Note: the PDK is modified. The flow below ran on ASAP7 with modified .lib files, in which the cells' delays, pin capacitances and power were randomly rescaled. The results are therefore not those of the original ASAP7. The other PDK files (.lef, .gds, wire RC) are unchanged.

File: config.mk
export PLATFORM = asap7
export DESIGN_NAME = pipeline_ctrl
export DESIGN_NICKNAME = d
export VERILOG_FILES = /design/src/rtl/pipe_ctrl_pkg.sv /design/src/rtl/pipeline_ctrl_hazard_unit.sv /design/src/rtl/pipeline_ctrl.sv
export SDC_FILE = /design/constraint.sdc
export NUM_CORES = 1
export LEC_CHECK = 0
export BUFFER_PORTS_ARGS = -buffer_cell BUFx2_ASAP7_75t_R
export CAP_MARGIN = 0
export CORE_UTILIZATION = 35
export CORNER = TC
export CTS_CLUSTER_DIAMETER = 25
export DETAILED_ROUTE_END_ITERATION = 8
export PLACE_DENSITY = 0.89
export SKIP_LAST_GASP = 1
export SYNTH_ARGS = -nofsm -noshare
export SYNTH_HDL_FRONTEND = slang
export SYNTH_SLANG_ARGS = --single-unit
export TC_NLDM_LIB_FILES = /design/modified/asap7sc7p5t_AO_RVT_TT_nldm_211120.lib /design/modified/asap7sc7p5t_INVBUF_RVT_TT_nldm_220122.lib /design/modified/asap7sc7p5t_OA_RVT_TT_nldm_211120.lib /design/modified/asap7sc7p5t_SIMPLE_RVT_TT_nldm_211120.lib /design/modified/asap7sc7p5t_SEQ_RVT_TT_nldm_220123.lib
File: constraint.sdc
# times in ps, capacitances in fF
create_clock -name clk_i -period 300 [get_ports clk_i]
set_input_delay 45 -clock clk_i [delete_from_list [all_inputs] [get_ports clk_i]]
set_output_delay 45 -clock clk_i [all_outputs]
set_load 0.5 [all_outputs]
File: src/rtl/pipe_ctrl_pkg.sv
// Shared types and default widths for the pipeline sequencing controller.
// Optional performance counters are enabled with the PIPE_CTRL_PERF_EN macro.
package pipe_ctrl_pkg;

    localparam int REG_W_DEF = 5;
    localparam int CNT_W_DEF = 16;
    localparam int REG_ZERO  = 0;

    typedef enum logic [0:0] {
        ST_RUN  = 1'b0,
        ST_WAIT = 1'b1
    } state_e;

endpackage

File: src/rtl/pipeline_ctrl_hazard_unit.sv
// Combinational load-use hazard and control-flow redirect detection for the
// instruction currently in ID.
module hazard_unit
    import pipe_ctrl_pkg::*;
#(
    parameter int REG_W = REG_W_DEF
) (
    input  logic [REG_W-1:0] ID_rs_i,
    input  logic [REG_W-1:0] ID_rt_i,
    input  logic             ID_branch_i,
    input  logic             ID_eq_i,
    input  logic             ID_jump_i,
    input  logic             EX_memread_i,
    input  logic [REG_W-1:0] EX_rt_i,
    output logic             load_use_o,
    output logic             redirect_o
);

    logic ex_rt_nonzero;
    logic ex_rt_match;

    // A load into $0 writes nothing, so it can never feed a dependent instruction.
    assign ex_rt_nonzero = (EX_rt_i != REG_W'(REG_ZERO));
    assign ex_rt_match   = (EX_rt_i == ID_rs_i) || (EX_rt_i == ID_rt_i);
    assign load_use_o    = EX_memread_i && ex_rt_nonzero && ex_rt_match;
    assign redirect_o    = (ID_branch_i && ID_eq_i) || ID_jump_i;

endmodule

File: src/rtl/pipeline_ctrl.sv
// Pipeline sequencing controller: memory-wait FSM, stall/bubble/flush priority
// and optional perf counters (enabled by defining PIPE_CTRL_PERF_EN).
module pipeline_ctrl
    import pipe_ctrl_pkg::*;
#(
    parameter int REG_W = REG_W_DEF,
    parameter int CNT_W = CNT_W_DEF
) (
    input  logic             clk_i,
    input  logic             rst_i,
    input  logic [REG_W-1:0] ID_rs_i,
    input  logic [REG_W-1:0] ID_rt_i,
    input  logic             ID_branch_i,
    input  logic             ID_eq_i,
    input  logic             ID_jump_i,
    input  logic             EX_memread_i,
    input  logic [REG_W-1:0] EX_rt_i,
    input  logic             MEM_memread_i,
    input  logic             MEM_memwrite_i,
    input  logic             dmem_ack_i,
    output logic             dmem_req_o,
    output logic             PC_write_o,
    output logic             IFID_write_o,
    output logic             IFID_flush_o,
    output logic             IDEX_bubble_o,
    output logic             pipe_hold_o,
    output logic [CNT_W-1:0] stall_cnt_o,
    output logic [CNT_W-1:0] flush_cnt_o
);

    state_e state_q, state_d;
    logic   mem_acc;
    logic   mem_stall;
    logic   load_use;
    logic   redirect;

    hazard_unit #(.REG_W(REG_W)) u_hazard (
        .ID_rs_i      (ID_rs_i),
        .ID_rt_i      (ID_rt_i),
        .ID_branch_i  (ID_branch_i),
        .ID_eq_i      (ID_eq_i),
        .ID_jump_i    (ID_jump_i),
        .EX_memread_i (EX_memread_i),
        .EX_rt_i      (EX_rt_i),
        .load_use_o   (load_use),
        .redirect_o   (redirect)
    );

    assign mem_acc = MEM_memread_i || MEM_memwrite_i;

    always_comb begin
        state_d    = state_q;
        dmem_req_o = 1'b0;
        mem_stall  = 1'b0;
        case (state_q)
            ST_RUN: begin
                dmem_req_o = mem_acc;
                mem_stall  = mem_acc;
                if (mem_acc) state_d = ST_WAIT;
            end
            ST_WAIT: begin
                // The pipeline releases on the ack cycle itself, so the
                // following RUN cycle already sees the next MEM instruction.
                dmem_req_o = 1'b1;
                mem_stall  = !dmem_ack_i;
                if (dmem_ack_i) state_d = ST_RUN;
            end
            default: state_d = ST_RUN;
        endcase
    end

    always_ff @(posedge clk_i or posedge rst_i) begin
        if (rst_i) state_q <= ST_RUN;
        else       state_q <= state_d;
    end

    always_comb begin
        PC_write_o    = 1'b1;
        IFID_write_o  = 1'b1;
        IFID_flush_o  = 1'b0;
        IDEX_bubble_o = 1'b0;
        pipe_hold_o   = 1'b0;
        if (mem_stall) begin
            PC_write_o   = 1'b0;
            IFID_write_o = 1'b0;
            pipe_hold_o  = 1'b1;
        end else if (load_use) begin
            // Any redirect waits; the branch is re-evaluated after the bubble.
            PC_write_o    = 1'b0;
            IFID_write_o  = 1'b0;
            IDEX_bubble_o = 1'b1;
        end else if (redirect) begin
            IFID_flush_o = 1'b1;
        end
    end

`ifdef PIPE_CTRL_PERF_EN
    logic [CNT_W-1:0] stall_cnt_q, stall_cnt_d;
    logic [CNT_W-1:0] flush_cnt_q, flush_cnt_d;

    always_comb begin
        stall_cnt_d = stall_cnt_q;
        flush_cnt_d = flush_cnt_q;
        if ((mem_stall || load_use) && (stall_cnt_q != '1)) stall_cnt_d = stall_cnt_q + 1'b1;
        if (IFID_flush_o && (flush_cnt_q != '1))            flush_cnt_d = flush_cnt_q + 1'b1;
    end

    always_ff @(posedge clk_i or posedge rst_i) begin
        if (rst_i) begin
            stall_cnt_q <= '0;
            flush_cnt_q <= '0;
        end else begin
            stall_cnt_q <= stall_cnt_d;
            flush_cnt_q <= flush_cnt_d;
        end
    end

    assign stall_cnt_o = stall_cnt_q;
    assign flush_cnt_o = flush_cnt_q;
`else
    assign stall_cnt_o = '0;
    assign flush_cnt_o = '0;
`endif

endmodule

File: asap7_excerpts/config.mk
# Excerpt of asap7/config.mk
# The design's config.mk overrides what is set with ?=.
export DONT_USE_CELLS          = *x1p*_ASAP7* *xp*_ASAP7*
export DONT_USE_CELLS          += SDF* ICG*
export MIN_ROUTING_LAYER       ?= M2
export MIN_CLK_ROUTING_LAYER   ?= M4
export MAX_ROUTING_LAYER       ?= M7
File: asap7_excerpts/tech.lef
# Excerpt of asap7/lef/asap7_tech_1x_201209.lef
LAYER M2
  TYPE ROUTING ;
  DIRECTION HORIZONTAL ;
  WIDTH 0.018 ;
  PITCH 0.045 0.036 ;
END M2
LAYER M3
  TYPE ROUTING ;
  DIRECTION VERTICAL ;
  PITCH 0.036 ;
  WIDTH 0.018 ;
END M3
LAYER M4
  TYPE ROUTING ;
  DIRECTION HORIZONTAL ;
  PITCH 0.048 ;
  WIDTH 0.024 ;
END M4
LAYER M5
  TYPE ROUTING ;
  DIRECTION VERTICAL ;
  PITCH 0.048 ;
  WIDTH 0.024 ;
END M5
LAYER M6
  TYPE ROUTING ;
  DIRECTION HORIZONTAL ;
  PITCH 0.064 ;
  WIDTH 0.032 ;
END M6
LAYER M7
  TYPE ROUTING ;
  DIRECTION VERTICAL ;
  PITCH 0.064 ;
  WIDTH 0.032 ;
  TYPE ROUTING ;
  DIRECTION VERTICAL ;
END M7
# Excerpt of asap7/lef/asap7sc7p5t_28_R_1x_220121a.lef
SITE asap7sc7p5t
  CLASS CORE ;
  SIZE 0.054 BY 0.270 ;
END asap7sc7p5t
File: asap7_excerpts/setRC.tcl
# Excerpt of asap7/setRC.tcl
# kohm/um and fF/um, for estimates until the routed wires are extracted.
set_layer_rc -layer M2 -resistance 4.62311E-02 -capacitance 1.84542E-01
set_layer_rc -layer M3 -resistance 3.63251E-02 -capacitance 1.53955E-01
set_layer_rc -layer M4 -resistance 2.03083E-02 -capacitance 1.89434E-01
set_layer_rc -layer M5 -resistance 1.93005E-02 -capacitance 1.71593E-01
set_layer_rc -layer M6 -resistance 1.18619E-02 -capacitance 1.76146E-01
set_layer_rc -layer M7 -resistance 1.25311E-02 -capacitance 1.47030E-01
set_wire_rc -signal -resistance 3.23151E-02 -capacitance 1.73323E-01
set_wire_rc -clock -resistance 5.13971E-02 -capacitance 1.44549E-01
File: asap7_excerpts/modified/cells.lib
/* Modified .lib (not the original ASAP7 values) */
/* An excerpt, not the whole library; the values are the modified ones that the flow read. It holds,
   for a selection of cell families, the type with the most instances after synthesis (run 1). Some
   cells of the worst setup path after synthesis (run 1) are included. Some of that path's arcs have
   their delay table, with only the index points near the path's slews and loads. Where several
   tables fit an arc's edges, the slowest sets its delay; tables that set no delay on this path are
   left out. The other tables are samples, cut to their first index points. All files have the units
   and conditions of the first. Other cells, attributes and tables are omitted. */
/* /design/modified/asap7sc7p5t_AO_RVT_TT_nldm_211120.lib (modified) */
library (asap7sc7p5t_AO_RVT_TT_nldm_211120) {
  delay_model : table_lookup;
  capacitive_load_unit (1,ff);
  leakage_power_unit : "1pW";
  time_unit : "1ps";
  voltage_unit : "1V";
  nom_voltage : 0.7;
  lu_table_template (delay_template_7x7_x1) {
    variable_1 : input_net_transition;
    variable_2 : total_output_net_capacitance;
  }
  cell (AO21x2_ASAP7_75t_R) {
    area : 0.10206;
    leakage_power () {
      value : 150.54;
    }
    pin (Y) {
      direction : output;
      function : "(A1 * A2) + (B)";
      max_capacitance : 92.16;
      timing () {
        related_pin : "A1";
        timing_sense : positive_unate;
        timing_type : combinational;
        cell_fall (delay_template_7x7_x1) {
          index_1 ("10, 20");
          index_2 ("1.44, 2.88");
          values ( \
            "28.004, 31.7932", \
            "31.5909, 35.3761" \
          );
        }
      }
    }
    pin (A1) {
      direction : input;
      capacitance : 0.411691;
    }
    pin (A2) {
      direction : input;
      capacitance : 0.423132;
    }
    pin (B) {
      direction : input;
      capacitance : 0.42361;
    }
  }
}
/* /design/modified/asap7sc7p5t_INVBUF_RVT_TT_nldm_220122.lib (modified) */
library (asap7sc7p5t_INVBUF_RVT_TT_nldm_211120) {
  lu_table_template (delay_template_7x7_x1) {
    variable_1 : input_net_transition;
    variable_2 : total_output_net_capacitance;
  }
  power_lut_template (power_template_7x7_x1) {
    variable_1 : input_transition_time;
    variable_2 : total_output_net_capacitance;
  }
  cell (BUFx2_ASAP7_75t_R) {
    area : 0.0729;
    leakage_power () {
      value : 162.347;
    }
    pin (Y) {
      direction : output;
      function : "A";
      max_capacitance : 92.16;
      timing () {
        related_pin : "A";
        timing_sense : positive_unate;
        timing_type : combinational;
        cell_fall (delay_template_7x7_x1) {
          index_1 ("5, 10");
          index_2 ("1.44, 2.88");
          values ( \
            "16.9915, 19.7963", \
            "18.542, 21.3667" \
          );
        }
      }
      internal_power () {
        related_pin : "A";
        rise_power (power_template_7x7_x1) {
          index_1 ("5, 10, 20");
          index_2 ("1.44, 2.88, 5.76");
          values ( \
            "0.149462, 0.156609, 0.163064", \
            "0.146327, 0.152881, 0.16019", \
            "0.139802, 0.143986, 0.148679" \
          );
        }
      }
    }
    pin (A) {
      direction : input;
      capacitance : 0.507565;
    }
  }
  cell (INVx1_ASAP7_75t_R) {
    area : 0.04374;
    leakage_power () {
      value : 48.6009;
    }
    pin (Y) {
      direction : output;
      function : "!A";
      max_capacitance : 46.08;
      timing () {
        related_pin : "A";
        timing_sense : negative_unate;
        timing_type : combinational;
        cell_rise (delay_template_7x7_x1) {
          index_1 ("5, 10");
          index_2 ("0.72, 1.44, 2.88");
          values ( \
            "6.14736, 8.75871, 13.8622", \
            "7.74243, 10.3382, 15.4085" \
          );
        }
      }
    }
    pin (A) {
      direction : input;
      capacitance : 0.595131;
    }
  }
}
/* /design/modified/asap7sc7p5t_OA_RVT_TT_nldm_211120.lib (modified) */
library (asap7sc7p5t_OA_RVT_TT_nldm_211120) {
  lu_table_template (delay_template_7x7_x1) {
    variable_1 : input_net_transition;
    variable_2 : total_output_net_capacitance;
  }
  cell (OAI21x1_ASAP7_75t_R) {
    area : 0.11664;
    leakage_power () {
      value : 113.469;
    }
    pin (Y) {
      direction : output;
      function : "(!A1 * !A2) + (!B)";
      max_capacitance : 46.08;
      timing () {
        related_pin : "A1";
        timing_sense : negative_unate;
        timing_type : combinational;
        cell_rise (delay_template_7x7_x1) {
          index_1 ("5, 10");
          index_2 ("0.72, 1.44, 2.88");
          values ( \
            "12.088, 15.4222, 22.0395", \
            "13.8629, 17.2306, 23.8896" \
          );
        }
      }
    }
    pin (A1) {
      direction : input;
      capacitance : 0.978912;
    }
    pin (A2) {
      direction : input;
      capacitance : 0.838197;
    }
    pin (B) {
      direction : input;
      capacitance : 1.10061;
    }
  }
}
/* /design/modified/asap7sc7p5t_SIMPLE_RVT_TT_nldm_211120.lib (modified) */
library (asap7sc7p5t_SIMPLE_RVT_TT_nldm_211120) {
  lu_table_template (delay_template_7x7_x1) {
    variable_1 : input_net_transition;
    variable_2 : total_output_net_capacitance;
  }
  power_lut_template (power_template_7x7_x1) {
    variable_1 : input_transition_time;
    variable_2 : total_output_net_capacitance;
  }
  cell (AND2x4_ASAP7_75t_R) {
    area : 0.1458;
    leakage_power () {
      value : 287.59;
    }
    pin (Y) {
      direction : output;
      function : "(A * B)";
      max_capacitance : 184.32;
      timing () {
        related_pin : "B";
        timing_sense : positive_unate;
        timing_type : combinational;
        cell_fall (delay_template_7x7_x1) {
          index_1 ("10, 20");
          index_2 ("2.88, 5.76, 11.52");
          values ( \
            "21.9484, 25.3204, 31.1092", \
            "25.9438, 29.3085, 34.9358" \
          );
        }
      }
    }
    pin (A) {
      direction : input;
      capacitance : 0.808028;
    }
    pin (B) {
      direction : input;
      capacitance : 0.779269;
    }
  }
  cell (NAND2x1_ASAP7_75t_R) {
    area : 0.08748;
    leakage_power () {
      value : 74.8131;
    }
    pin (Y) {
      direction : output;
      function : "(!A) + (!B)";
      max_capacitance : 46.08;
      timing () {
        related_pin : "A";
        timing_sense : negative_unate;
        timing_type : combinational;
        cell_rise (delay_template_7x7_x1) {
          index_1 ("5, 10, 20");
          index_2 ("0.72, 1.44");
          values ( \
            "6.74512, 8.67185", \
            "7.86013, 9.8501", \
            "10.238, 12.1904" \
          );
        }
      }
    }
    pin (A) {
      direction : input;
      capacitance : 0.712932;
    }
    pin (B) {
      direction : input;
      capacitance : 0.713038;
    }
  }
  cell (NOR2x1_ASAP7_75t_R) {
    area : 0.08748;
    leakage_power () {
      value : 69.7534;
    }
    pin (Y) {
      direction : output;
      function : "(!A * !B)";
      max_capacitance : 46.08;
      timing () {
        related_pin : "A";
        timing_sense : negative_unate;
        timing_type : combinational;
        cell_rise (delay_template_7x7_x1) {
          index_1 ("5, 10");
          index_2 ("0.72, 1.44, 2.88");
          values ( \
            "9.21118, 11.9957, 17.4812", \
            "10.7035, 13.51, 19.024" \
          );
        }
      }
    }
    pin (A) {
      direction : input;
      capacitance : 0.881197;
    }
    pin (B) {
      direction : input;
      capacitance : 0.895118;
    }
  }
  cell (OR5x1_ASAP7_75t_R) {
    area : 0.11664;
    leakage_power () {
      value : 108.319;
    }
    pin (Y) {
      direction : output;
      function : "(A) + (B) + (C) + (D) + (E)";
      max_capacitance : 46.08;
      timing () {
        related_pin : "E";
        timing_sense : positive_unate;
        timing_type : combinational;
        cell_fall (delay_template_7x7_x1) {
          index_1 ("5, 10");
          index_2 ("0.72, 1.44");
          values ( \
            "42.7025, 46.9867", \
            "43.7383, 47.9879" \
          );
        }
      }
    }
    pin (A) {
      direction : input;
      capacitance : 0.392662;
    }
    pin (B) {
      direction : input;
      capacitance : 0.356947;
    }
    pin (C) {
      direction : input;
      capacitance : 0.355685;
    }
    pin (D) {
      direction : input;
      capacitance : 0.356163;
    }
    pin (E) {
      direction : input;
      capacitance : 0.384517;
    }
  }
  cell (TIEHIx1_ASAP7_75t_R) {
    area : 0.04374;
    leakage_power () {
      value : 0.587478;
    }
    pin (H) {
      direction : output;
      function : "1";
    }
  }
  cell (XOR2x2_ASAP7_75t_R) {
    area : 0.16038;
    leakage_power () {
      value : 303.905;
    }
    pin (Y) {
      direction : output;
      function : "(A * !B) + (!A * B)";
      max_capacitance : 92.16;
      timing () {
        related_pin : "B";
        timing_sense : negative_unate;
        timing_type : combinational;
        when : "A";
        cell_fall (delay_template_7x7_x1) {
          index_1 ("5, 10, 20");
          index_2 ("1.44, 2.88, 5.76");
          values ( \
            "29.2505, 32.5518, 38.2342", \
            "30.5239, 33.8174, 39.5042", \
            "32.8948, 36.1846, 41.878" \
          );
        }
      }
      internal_power () {
        related_pin : "B";
        when : "!A";
        rise_power (power_template_7x7_x1) {
          index_1 ("5, 10, 20");
          index_2 ("1.44, 2.88, 5.76");
          values ( \
            "0.136661, 0.140935, 0.146398", \
            "0.134727, 0.139236, 0.144776", \
            "0.132803, 0.136819, 0.140035" \
          );
        }
      }
    }
    pin (A) {
      direction : input;
      capacitance : 0.920837;
    }
    pin (B) {
      direction : input;
      capacitance : 0.972031;
    }
  }
}
/* /design/modified/asap7sc7p5t_SEQ_RVT_TT_nldm_220123.lib (modified) */
library (asap7sc7p5t_SEQ_RVT_TT_nldm_220123) {
  lu_table_template (delay_template_7x7) {
    variable_1 : input_net_transition;
    variable_2 : total_output_net_capacitance;
  }
  power_lut_template (passive_power_template_7x1) {
    variable_1 : input_transition_time;
  }
  cell (DFFASRHQNx1_ASAP7_75t_R) {
    area : 0.37908;
    leakage_power () {
      value : 207.76;
    }
    pin (QN) {
      direction : output;
      function : "IQN";
      max_capacitance : 46.08;
      timing () {
        related_pin : "CLK";
        timing_sense : non_unate;
        timing_type : rising_edge;
        cell_rise (delay_template_7x7) {
          index_1 ("5, 10");
          index_2 ("0.72, 1.44, 2.88");
          values ( \
            "54.876, 60.4257, 69.5517", \
            "56.7214, 62.2693, 71.4015" \
          );
        }
      }
    }
    pin (CLK) {
      direction : input;
      capacitance : 0.449012;
      internal_power () {
        when : "(!D * !RESETN * !SETN * !QN)";
        rise_power (passive_power_template_7x1) {
          index_1 ("5, 10, 20");
          values ( \
            "0.221622, 0.21921, 0.215159" \
          );
        }
      }
    }
    pin (D) {
      direction : input;
      capacitance : 0.544829;
    }
    pin (RESETN) {
      direction : input;
      capacitance : 0.717596;
    }
    pin (SETN) {
      direction : input;
      capacitance : 1.04707;
    }
    ff (IQN,IQNN) {
      clear : "!SETN";
      clocked_on : "CLK";
      next_state : "!D";
      preset : "!RESETN";
    }
  }
}
(results with the modified .lib)
# ---- Cells and area after synthesis (run 1), for the excerpt's cell types
# cell_type n total_area_um2
set synth_cell_usage {}
lappend synth_cell_usage {BUFx2 34 2.479}
lappend synth_cell_usage {XOR2x2 10 1.604}
lappend synth_cell_usage {INVx1 4 0.175}
lappend synth_cell_usage {OR5x1 2 0.233}
lappend synth_cell_usage {DFFASRHQNx1 1 0.379}
lappend synth_cell_usage {AND2x4 1 0.146}
lappend synth_cell_usage {OAI21x1 1 0.117}
lappend synth_cell_usage {AO21x2 1 0.102}
lappend synth_cell_usage {NAND2x1 1 0.087}
lappend synth_cell_usage {NOR2x1 1 0.087}
lappend synth_cell_usage {TIEHIx1 1 0.044}
lappend synth_cell_usage {{types not in the excerpt (5)} 5 0.452}
lappend synth_cell_usage {total 62 5.905}

# ---- Worst setup path after synthesis (run 1), arc by arc
# OpenSTA, ideal clock, no wires.
dict set report synth_path_start {
  path_kind {input port to output port}
  input_arrival_ps 45.0
}
# cell_type arc edge_in_out input_slew_ps output_load_fF arc_delay_ps
set synth_arcs {}
lappend synth_arcs {XOR2x2 B->Y rise->fall 0.0 0.38 25.6}
lappend synth_arcs {OR5x1 E->Y fall->fall 9.2 0.41 41.7}
lappend synth_arcs {AO21x2 A1->Y fall->fall 13.0 2.10 30.8}
lappend synth_arcs {AND2x4 B->Y fall->fall 14.8 1.01 21.7}
lappend synth_arcs {BUFx2 A->Y fall->fall 7.6 0.50 16.0}
dict set report synth_path_end {
  arrival_ps 180.7
  required_time_ps 255.0
  slack_ps 74.3
}

(results with the modified .lib)
==> flow_summary.json, run 1 <==
{
  "drtAntennaViolNets": 0,
  "final.setup_skew_ps": 0,
  "first_global_vias": 528,
  "number_of_distinct_standard_cells_referenced_by_the_synthesized_netlist": 16,
  "critPathSlowestCell": "OR5x1_ASAP7_75t_R",
  "power_w": 0.00002119,
  "timing.setup.critical_path_class": "in -> out",
  "instance_area_after_placement_um2": 7.713,
  "post_synth_inst_count": 62,
  "drive_above_1_share_pct": 48.86,
  "clk_latency_ps": 0.08,
  "grt-ovfl-total": 0,
  "largest_register_ffs": 1,
  "num_vias": 459,
  "worst-endpoint-required_ps": 255,
  "setup_tns_ps": 0,
  "flops_latches_synth": 1,
  "yosysWarnings": 1,
  "placementRows": 14,
  "critical-path-top-delay-family": "simple AND/OR/NAND/NOR gates",
  "seq_area_frac_synth_pct": 6.420,
  "post_synthesis_average_cell_area_um2": 0.09524,
  "finalCriticalPeriod_ps": 249.7,
  "die_area_um2": 37.30,
  "final_net_count": 114,
  "die_width_um": 6.107,
  "final_max_slew_viol_count": 0,
  "critical_path.cell_chain": "BUFx2 -> XOR2x2 -> OR5x1 -> AO21x2 -> AND2x4 -> BUFx2",
  "regMostFlops": "state_q",
  "wl_per_cell_um": 1.216,
  "first_pass_iters": 2,
  "layout_top_registers": "state_q: 1 flops",
  "post_layout_instance_area_um2": 7.713,
  "maximum_number_of_pins_on_one_net_before_global_route_repair": 4,
  "achievable-frequency_mhz": 4005,
  "crit_fanout": 3,
  "core_area_um2": 15.31,
  "detailedRoute.firstIterationViolations": 2,
  "grt_pass1_wl_um": 213,
  "nFillCells": 95,
  "cts.hold.buffers_added": 0,
  "via_per_instance_ratio": 3.957,
  "post-cts-setup-buffer-count": 0,
  "place_congestion": 0.4913,
  "setup_repair_after_global_routing_missed_its_margin": "false",
  "startpoint_type": "input pin",
  "placement.io_buffers": 29,
  "post_cts_clock_slew_at_the_launch_and_capture_registers_of_the_worst_setup_and_hold_paths_ps": 0.3,
  "y_dimension_of_the_die_um": 6.107,
  "run_status": "completed",
  "cellPowerDensity_nw_per_um2": 2748,
  "bufs_and_invs_on_worst_path": 2,
  "hold_class": "in -> async",
  "grtUsageTotal_pct": 4.394,
  "finalCritPeriodShare_pct": 83.23,
  "num_antenna_cells": 0,
  "finalWirelength_um": 141,
  "finalHoldViolCount": 0,
  "crit_path_frequent_cell": "BUFx2_ASAP7_75t_R",
  "final_number_of_setup_violating_endpoints": 0,
  "critPathArrivalTime_ps": 205,
  "synth.cell_area_um2": 5.905,
  "critical_path.max_stage_delay_ps": 43,
  "max_cap_violations": 0,
  "io_pins": 62,
  "start_util_pct": 38.57,
  "layout-area-overhead-vs-synth_pct": 30.62,
  "worstMarginPinSlew_ps": 34.69,
  "slew_headroom_pct": 89.16,
  "worst_ir_drop_vdd_mv": 0.6144,
  "critPathCaptureType": "primary output",
  "power.static_leakage_nw": 5.375,
  "post_cts.resized_instances": 0,
  "detailed_placement_wirelength_estimate_um": 143.2,
  "total_drc_errors_in_the_routed_layout": 0
}
-- path summary, 6_finish.rpt --
check / depth (start not counted) / slack [ps] / from / endpoint
hold reg to reg: 2 / 85 / state_q$_DFF_PP0_ / state_q$_DFF_PP0_
max in group asynchronous: 2 / 247 / rst_i / state_q$_DFF_PP0_
setup reg to reg: 4 / 141 / state_q$_DFF_PP0_ / state_q$_DFF_PP0_
min in group clk_i: 4 / 82 / dmem_ack_i / state_q$_DFF_PP0_
setup / recovery: 6 / 50 / EX_rt_i[4] / PC_write_o
hold / removal: 2 / 41 / rst_i / state_q$_DFF_PP0_
-- cell type report --
| class | count | area, µm² | area share [%] |
|---|---|---|---|
| Tie cell | 33 | 1.443 | 18.71 |
| Tap cell | 28 | 0.8165 | 10.59 |
| Inverter | 4 | 0.1750 | 2.268 |
| Sequential cell | 1 | 0.3791 | 4.915 |
| Multi-Input combinational cell | 21 | 2.785 | 36.11 |
| Timing Repair Buffer | 29 | 2.114 | 27.41 |
-- cells in the final DEF, fill, tap and decap left out, drive strengths merged --
master	Yosys	final
OR5	3	3
INV	4	4
OR3	1	1
TIEHI	1	1
AO21	2	2
AND2	1	1
XOR2	10	10
NAND2	1	1
BUF	34	29
DFFASRHQN	1	1
OAI21	1	1
TIELO	1	32
AND3	1	1
NOR2	1	1
-- report_power, final --
group | internal (W) | switching (W)
clock | 0 | 0
sequential | 0.00000332 | 0.000000301
combinational | 0.0000103 | 0.00000723
-- cell families after synthesis --
group           synth area share, %
buf+inv                       44.94
xor+xnor                      27.16
simple gates                  14.81
compound gates                5.185
other cells                   1.481
flops                         6.420
-- worst register-to-register path, stage by stage, from the launching register on --
cell and delay (ps):
DFFASRHQNx1_ASAP7_75t_R 62, INVx1_ASAP7_75t_R 11, OR3x1_ASAP7_75t_R 19, OAI21x1_ASAP7_75t_R 19, INVx1_ASAP7_75t_R 17
-- Yosys cell counts, drive strengths merged --
cell type  count  area [µm²]
NAND2          1     0.08748
OR3            1     0.08748
AND3           1      0.1021
AND2           1      0.1458
TIELO          1     0.04374
TIEHI          1     0.04374
BUF           34       2.479
DFFASRHQN      1      0.3791
OAI21          1      0.1166
OR5            3      0.3645
NOR2           1     0.08748
INV            4      0.1750
AO21           2      0.1895
XOR2          10       1.604
-- routing by layer --
metal	vias to the layer above	wire, µm	share of wire, %	global-route usage, %
M3	68	49	35	7.644
M5	0	12	8.5	2.063
M1	179	-	-	-
M2	194	35	25	6.465
M6	0	0	0	0
M4	18	45	32	5.903
M7	-	0	0	0
-- through the flow --
step	cells	hold slack (ps)	util (%)	setup slack, ps
detailed placement	116	41.35	50.38	49.57
CTS	116	41.30	50.38	49.57
global route	116	41.42	50.38	44.64
floorplan	93	25.38	-	74.28
finish	116	40.90	50.38	50.30
global placement	116	41.05	50.38	51.57
(Power assumes the default switching activity.)
==> run 2, diff against run 1 <==
Settings changed: CORE_UTILIZATION 35 to 33, PLACE_DENSITY 0.89 to 0.85.
Clock period 300 ps to 250 ps, I/O delays scaled along.
(results with the modified .lib)
==> flow_summary.json, run 2 (same netlist as run 1, synthesis figures left out) <==
{
  "place_congestion": 0.5044,
  "wirelength_m2_um": 24,
  "worst_ir_drop_vdd_mv": 0.9136,
  "crit_fanout": 3,
  "regToRegStartpoint": "state_q$_DFF_PP0_",
  "final.setup_skew_ps": 0,
  "final_net_count": 114,
  "drtAntennaViolNets": 0,
  "post_cts.resized_instances": 0,
  "detailed_placement_wirelength_estimate_um": 141.3,
  "final_util_pct": 46.15,
  "worst-endpoint-required_ps": 213,
  "io_pins": 62,
  "final_number_of_setup_violating_endpoints": 0,
  "via_per_instance_ratio": 3.788,
  "grt_pass1_wl_um": 204,
  "die_area_um2": 38.81,
  "run_status": "completed",
  "worstReg2RegEnd": "state_q$_DFF_PP0_",
  "timing.setup.critical_path_class": "in -> out",
  "reg2regPathDepth": 4,
  "grt-ovfl-total": 0,
  "post-cts-setup-buffer-count": 0,
  "setup_tns_ps": 0,
  "y_dimension_of_the_die_um": 6.230,
  "hold_class": "in -> async",
  "post-place-cells": 118,
  "holdWs_ps": 33.55,
  "placementRows": 15,
  "max_cap_violations": 0,
  "critPathArrivalTime_ps": 196,
  "power.static_leakage_nw": 5.375,
  "final_max_slew_viol_count": 0,
  "placement.io_buffers": 29,
  "slew_headroom_pct": 89.28,
  "detailedRoute.firstIterationViolations": 4,
  "first_global_vias": 506,
  "setup.worst_path.start": "EX_rt_i[4]",
  "finalCritPeriodShare_pct": 93.50,
  "m4RoutedLength_um": 53,
  "startpoint_type": "input pin",
  "finalWirelength_um": 138,
  "num_antenna_cells": 0,
  "first_pass_iters": 2,
  "layout_top_registers": "state_q: 1 flops",
  "cts.hold.buffers_added": 0,
  "grtUsageTotal_pct": 4.195,
  "layout.cells.most_common_list": "TIELOx1_ASAP7_75t_R, BUFx2_ASAP7_75t_R, XOR2x2_ASAP7_75t_R, INVx1_ASAP7_75t_R, OR5x1_ASAP7_75t_R",
  "power_w": 0.00002535,
  "num_vias": 447,
  "regMostFlops": "state_q",
  "largest_register_ffs": 1,
  "final_common_cell": "TIELOx1_ASAP7_75t_R",
  "setup_repair_after_global_routing_missed_its_margin": "false",
  "flop_to_flop_setup_slack_ps": 92,
  "cellPowerDensity_nw_per_um2": 3263,
  "core_area_um2": 16.84,
  "finalCriticalPeriod_ps": 233.8,
  "nFillCells": 104,
  "worstMarginPinSlew_ps": 34.32,
  "clk_latency_ps": 0.04,
  "start_util_pct": 35.07,
  "drive_above_1_share_pct": 48.86,
  "layout-area-overhead-vs-synth_pct": 31.60,
  "achievable-frequency_mhz": 4278,
  "finalHoldViolCount": 0,
  "maximum_number_of_pins_on_one_net_before_global_route_repair": 4,
  "wl_per_cell_um": 1.169,
  "post_cts_clock_slew_at_the_launch_and_capture_registers_of_the_worst_setup_and_hold_paths_ps": 0.1,
  "critPathCaptureType": "primary output",
  "die_width_um": 6.230,
  "m3RoutedLength_um": 43,
  "total_drc_errors_in_the_routed_layout": 0,
  "layoutNonFillerInstCount": 118
}
[run 2: worst max path at each step]
stage	endpoint	slack [ps]	cells after the start
5_1_grt	PC_write_o	11	6
4_1_cts	IFID_write_o	15	6
6_report	IFID_write_o	16	6
3_5_place_dp	IFID_write_o	15	6
3_3_place_gp	IFID_write_o	16	6
2_1_floorplan	PC_write_o	39	5
[run 2: area by class of cell]
class / count / area (µm²) / share of cell area (%)
inverters: 4 / 0.1750 / 2.251
multi-input cells: 21 / 2.785 / 35.83
well taps: 30 / 0.8748 / 11.26
flip-flops and latches: 1 / 0.3791 / 4.878
tie cells: 33 / 1.443 / 18.57
repair buffers: 29 / 2.114 / 27.20
[run 2: per-layer routing]
layer  up-vias  share of wire, %  track usage (%)
M1         179                 -                -
M2         183                17            4.792
M3          66                31            7.168
M4          19                38            6.605
M5           0                12            2.732
M6           0                 0                0
M7           -                 0                0
[run 2: where the power goes]
part	total, W	leakage [nW]	internal, W	switching (W)
clock network	0	0	0	0
logic	0.0000210	5.24	0.0000124	0.00000862
registers	0.00000433	0.136	0.00000399	0.000000346
total	0.0000254	5.38	0.0000164	0.00000897
[run 2: metrics by stage]
stage	worst slack (ps)	cell area, µm²
floorplan	39.28	7.261
global placement	16.38	7.771
detailed placement	15.23	7.771
CTS	15.23	7.771
global route	10.71	7.771
finish	16.25	7.771
[run 2: critical path: stages]
cell and delay [ps]:
BUFx2_ASAP7_75t_R 17, XOR2x2_ASAP7_75t_R 29, OR5x1_ASAP7_75t_R 43, AO21x2_ASAP7_75t_R 31, AND2x4_ASAP7_75t_R 22, BUFx2_ASAP7_75t_R 16
==> run 3, diff against run 2 <==
Settings changed: BUFFER_PORTS_ARGS -buffer_cell BUFx2_ASAP7_75t_R to -buffer_cell BUFx3_ASAP7_75t_R, GPL_ROUTABILITY_DRIVEN set to 0.
(results with the modified .lib)
==> flow_summary.json, run 3 (same netlist as run 1, synthesis figures left out) <==
{
  "post_cts_clock_slew_at_the_launch_and_capture_registers_of_the_worst_setup_and_hold_paths_ps": 0.1,
  "drive_above_1_share_pct": 48.86,
  "combinationalPowerShare_pct": 84.5,
  "max_cap_violations": 0,
  "placementRows": 15,
  "critPathArrivalTime_ps": 192,
  "layout.cells.most_common_list": "TIELOx1_ASAP7_75t_R, BUFx3_ASAP7_75t_R, XOR2x2_ASAP7_75t_R, INVx1_ASAP7_75t_R, OR5x1_ASAP7_75t_R",
  "intPower_w": 0.00001900,
  "grt_most_used_layer": "M3",
  "cts.hold.buffers_added": 0,
  "placement.io_buffers": 29,
  "final_net_count": 114,
  "critPathCaptureType": "primary output",
  "first_pass_iters": 1,
  "largest_register_ffs": 1,
  "post_cts.resized_instances": 0,
  "final_max_slew_viol_count": 0,
  "cellPowerDensity_nw_per_um2": 3413,
  "detailed_placement_wirelength_estimate_um": 142.6,
  "layout-area-overhead-vs-synth_pct": 38.76,
  "grtUsageTotal_pct": 4.295,
  "setup_tns_ps": 0,
  "finalWirelength_um": 140,
  "grt_pass1_wl_um": 210,
  "pwr-share-seq_pct": 15.5,
  "num_vias": 462,
  "start_util_pct": 35.07,
  "layout_top_registers": "state_q: 1 flops",
  "detailedRoute.firstIterationViolations": 0,
  "maximum_number_of_pins_on_one_net_before_global_route_repair": 4,
  "clk_latency_ps": 0.04,
  "achievable-frequency_mhz": 4357,
  "power.static_leakage_nw": 6.636,
  "hold_class": "in -> async",
  "setup_repair_after_global_routing_missed_its_margin": "false",
  "regMostFlops": "state_q",
  "switch_pwr_w": 0.000008955,
  "clockPowerShare_pct": 0,
  "finalHoldViolCount": 0,
  "final_number_of_setup_violating_endpoints": 0,
  "global_routing_usage_on_m3_pct": 7.434,
  "drtAntennaViolNets": 0,
  "crit_fanout": 3,
  "timing.setup.critical_path_class": "in -> out",
  "total_drc_errors_in_the_routed_layout": 0,
  "post_layout_instance_area_um2": 8.194,
  "instance_area_after_placement_um2": 8.194,
  "worstMarginPinSlew_ps": 34.66,
  "final_common_cell": "TIELOx1_ASAP7_75t_R",
  "finalCritPeriodShare_pct": 91.80,
  "worst_ir_drop_vdd_mv": 0.8433,
  "y_dimension_of_the_die_um": 6.230,
  "slew_headroom_pct": 89.17,
  "io_pins": 62,
  "die_width_um": 6.230,
  "power.share.switching_pct": 32.02,
  "via_per_instance_ratio": 3.915,
  "final.setup_skew_ps": 0,
  "run_status": "completed",
  "nFillCells": 109,
  "die_area_um2": 38.81,
  "finalCriticalPeriod_ps": 229.5,
  "core_area_um2": 16.84,
  "grt-ovfl-total": 0,
  "m2_track_demand_over_resource_pct": 5.411,
  "first_global_vias": 541,
  "startpoint_type": "input pin",
  "wl_per_cell_um": 1.186,
  "post-cts-setup-buffer-count": 0,
  "final_util_pct": 48.66,
  "m4_capacity_usage_during_global_routing_pct": 6.141,
  "num_antenna_cells": 0,
  "worst-endpoint-required_ps": 213
}
run 3: layer usage:
layer  vias to the layer above  part of all wire, %  wire (µm)
M1                         179                    -          -
M2                         194                   20         28
M3                          70                   32         45
M4                          19                   36         50
M5                           0                   12         17
M6                           0                    0          0
M7                           -                    0          0
run 3: per-stage QoR:
step	worst slack (ps)	power [W]	hold WS [ps]	instances
floorplan	39.28	0.00002319	17.88	93
global placement	20.38	0.00002754	32.11	118
detailed placement	19.34	0.00002781	32.26	118
CTS	19.27	0.00002783	32.39	118
global route	14.45	0.00002977	32.71	118
finish	20.50	0.00002797	32.10	118
run 3: path summary, 6_finish.rpt:
kind | end | slack (ps) | from | cells after the start
min reg2reg | state_q$_DFF_PP0_ | 84 | state_q$_DFF_PP0_ | 2
max in group asynchronous | state_q$_DFF_PP0_ | 206 | rst_i | 2
max | IFID_write_o | 21 | EX_rt_i[4] | 6
min | state_q$_DFF_PP0_ | 32 | rst_i | 2
max reg2reg | state_q$_DFF_PP0_ | 91 | state_q$_DFF_PP0_ | 4
min in group clk_i | state_q$_DFF_PP0_ | 73 | dmem_ack_i | 4
run 3: area by class of cell:
class / instances / area (µm²) / area share, %
inverter: 4 / 0.1750 / 2.135
multi-input combinational: 21 / 2.785 / 33.99
tie: 33 / 1.443 / 17.62
tap: 30 / 0.8748 / 10.68
sequential: 1 / 0.3791 / 4.626
timing repair buffer: 29 / 2.537 / 30.96
run 3: power by group through the flow:
stage / Combinational (W) / Sequential [W] / Clock (W)
2_1_floorplan: 0.0000189 / 0.00000432 / 0
3_5_place_dp: 0.0000235 / 0.00000434 / 0
6_report: 0.0000236 / 0.00000433 / 0
5_1_grt: 0.0000254 / 0.00000440 / 0
4_1_cts: 0.0000235 / 0.00000434 / 0
3_3_place_gp: 0.0000232 / 0.00000434 / 0
run 3: critical path, stage by stage:
cell and delay, ps:
BUFx3_ASAP7_75t_R 15, XOR2x2_ASAP7_75t_R 27, OR5x1_ASAP7_75t_R 42, AO21x2_ASAP7_75t_R 31
AND2x4_ASAP7_75t_R 22, BUFx3_ASAP7_75t_R 15
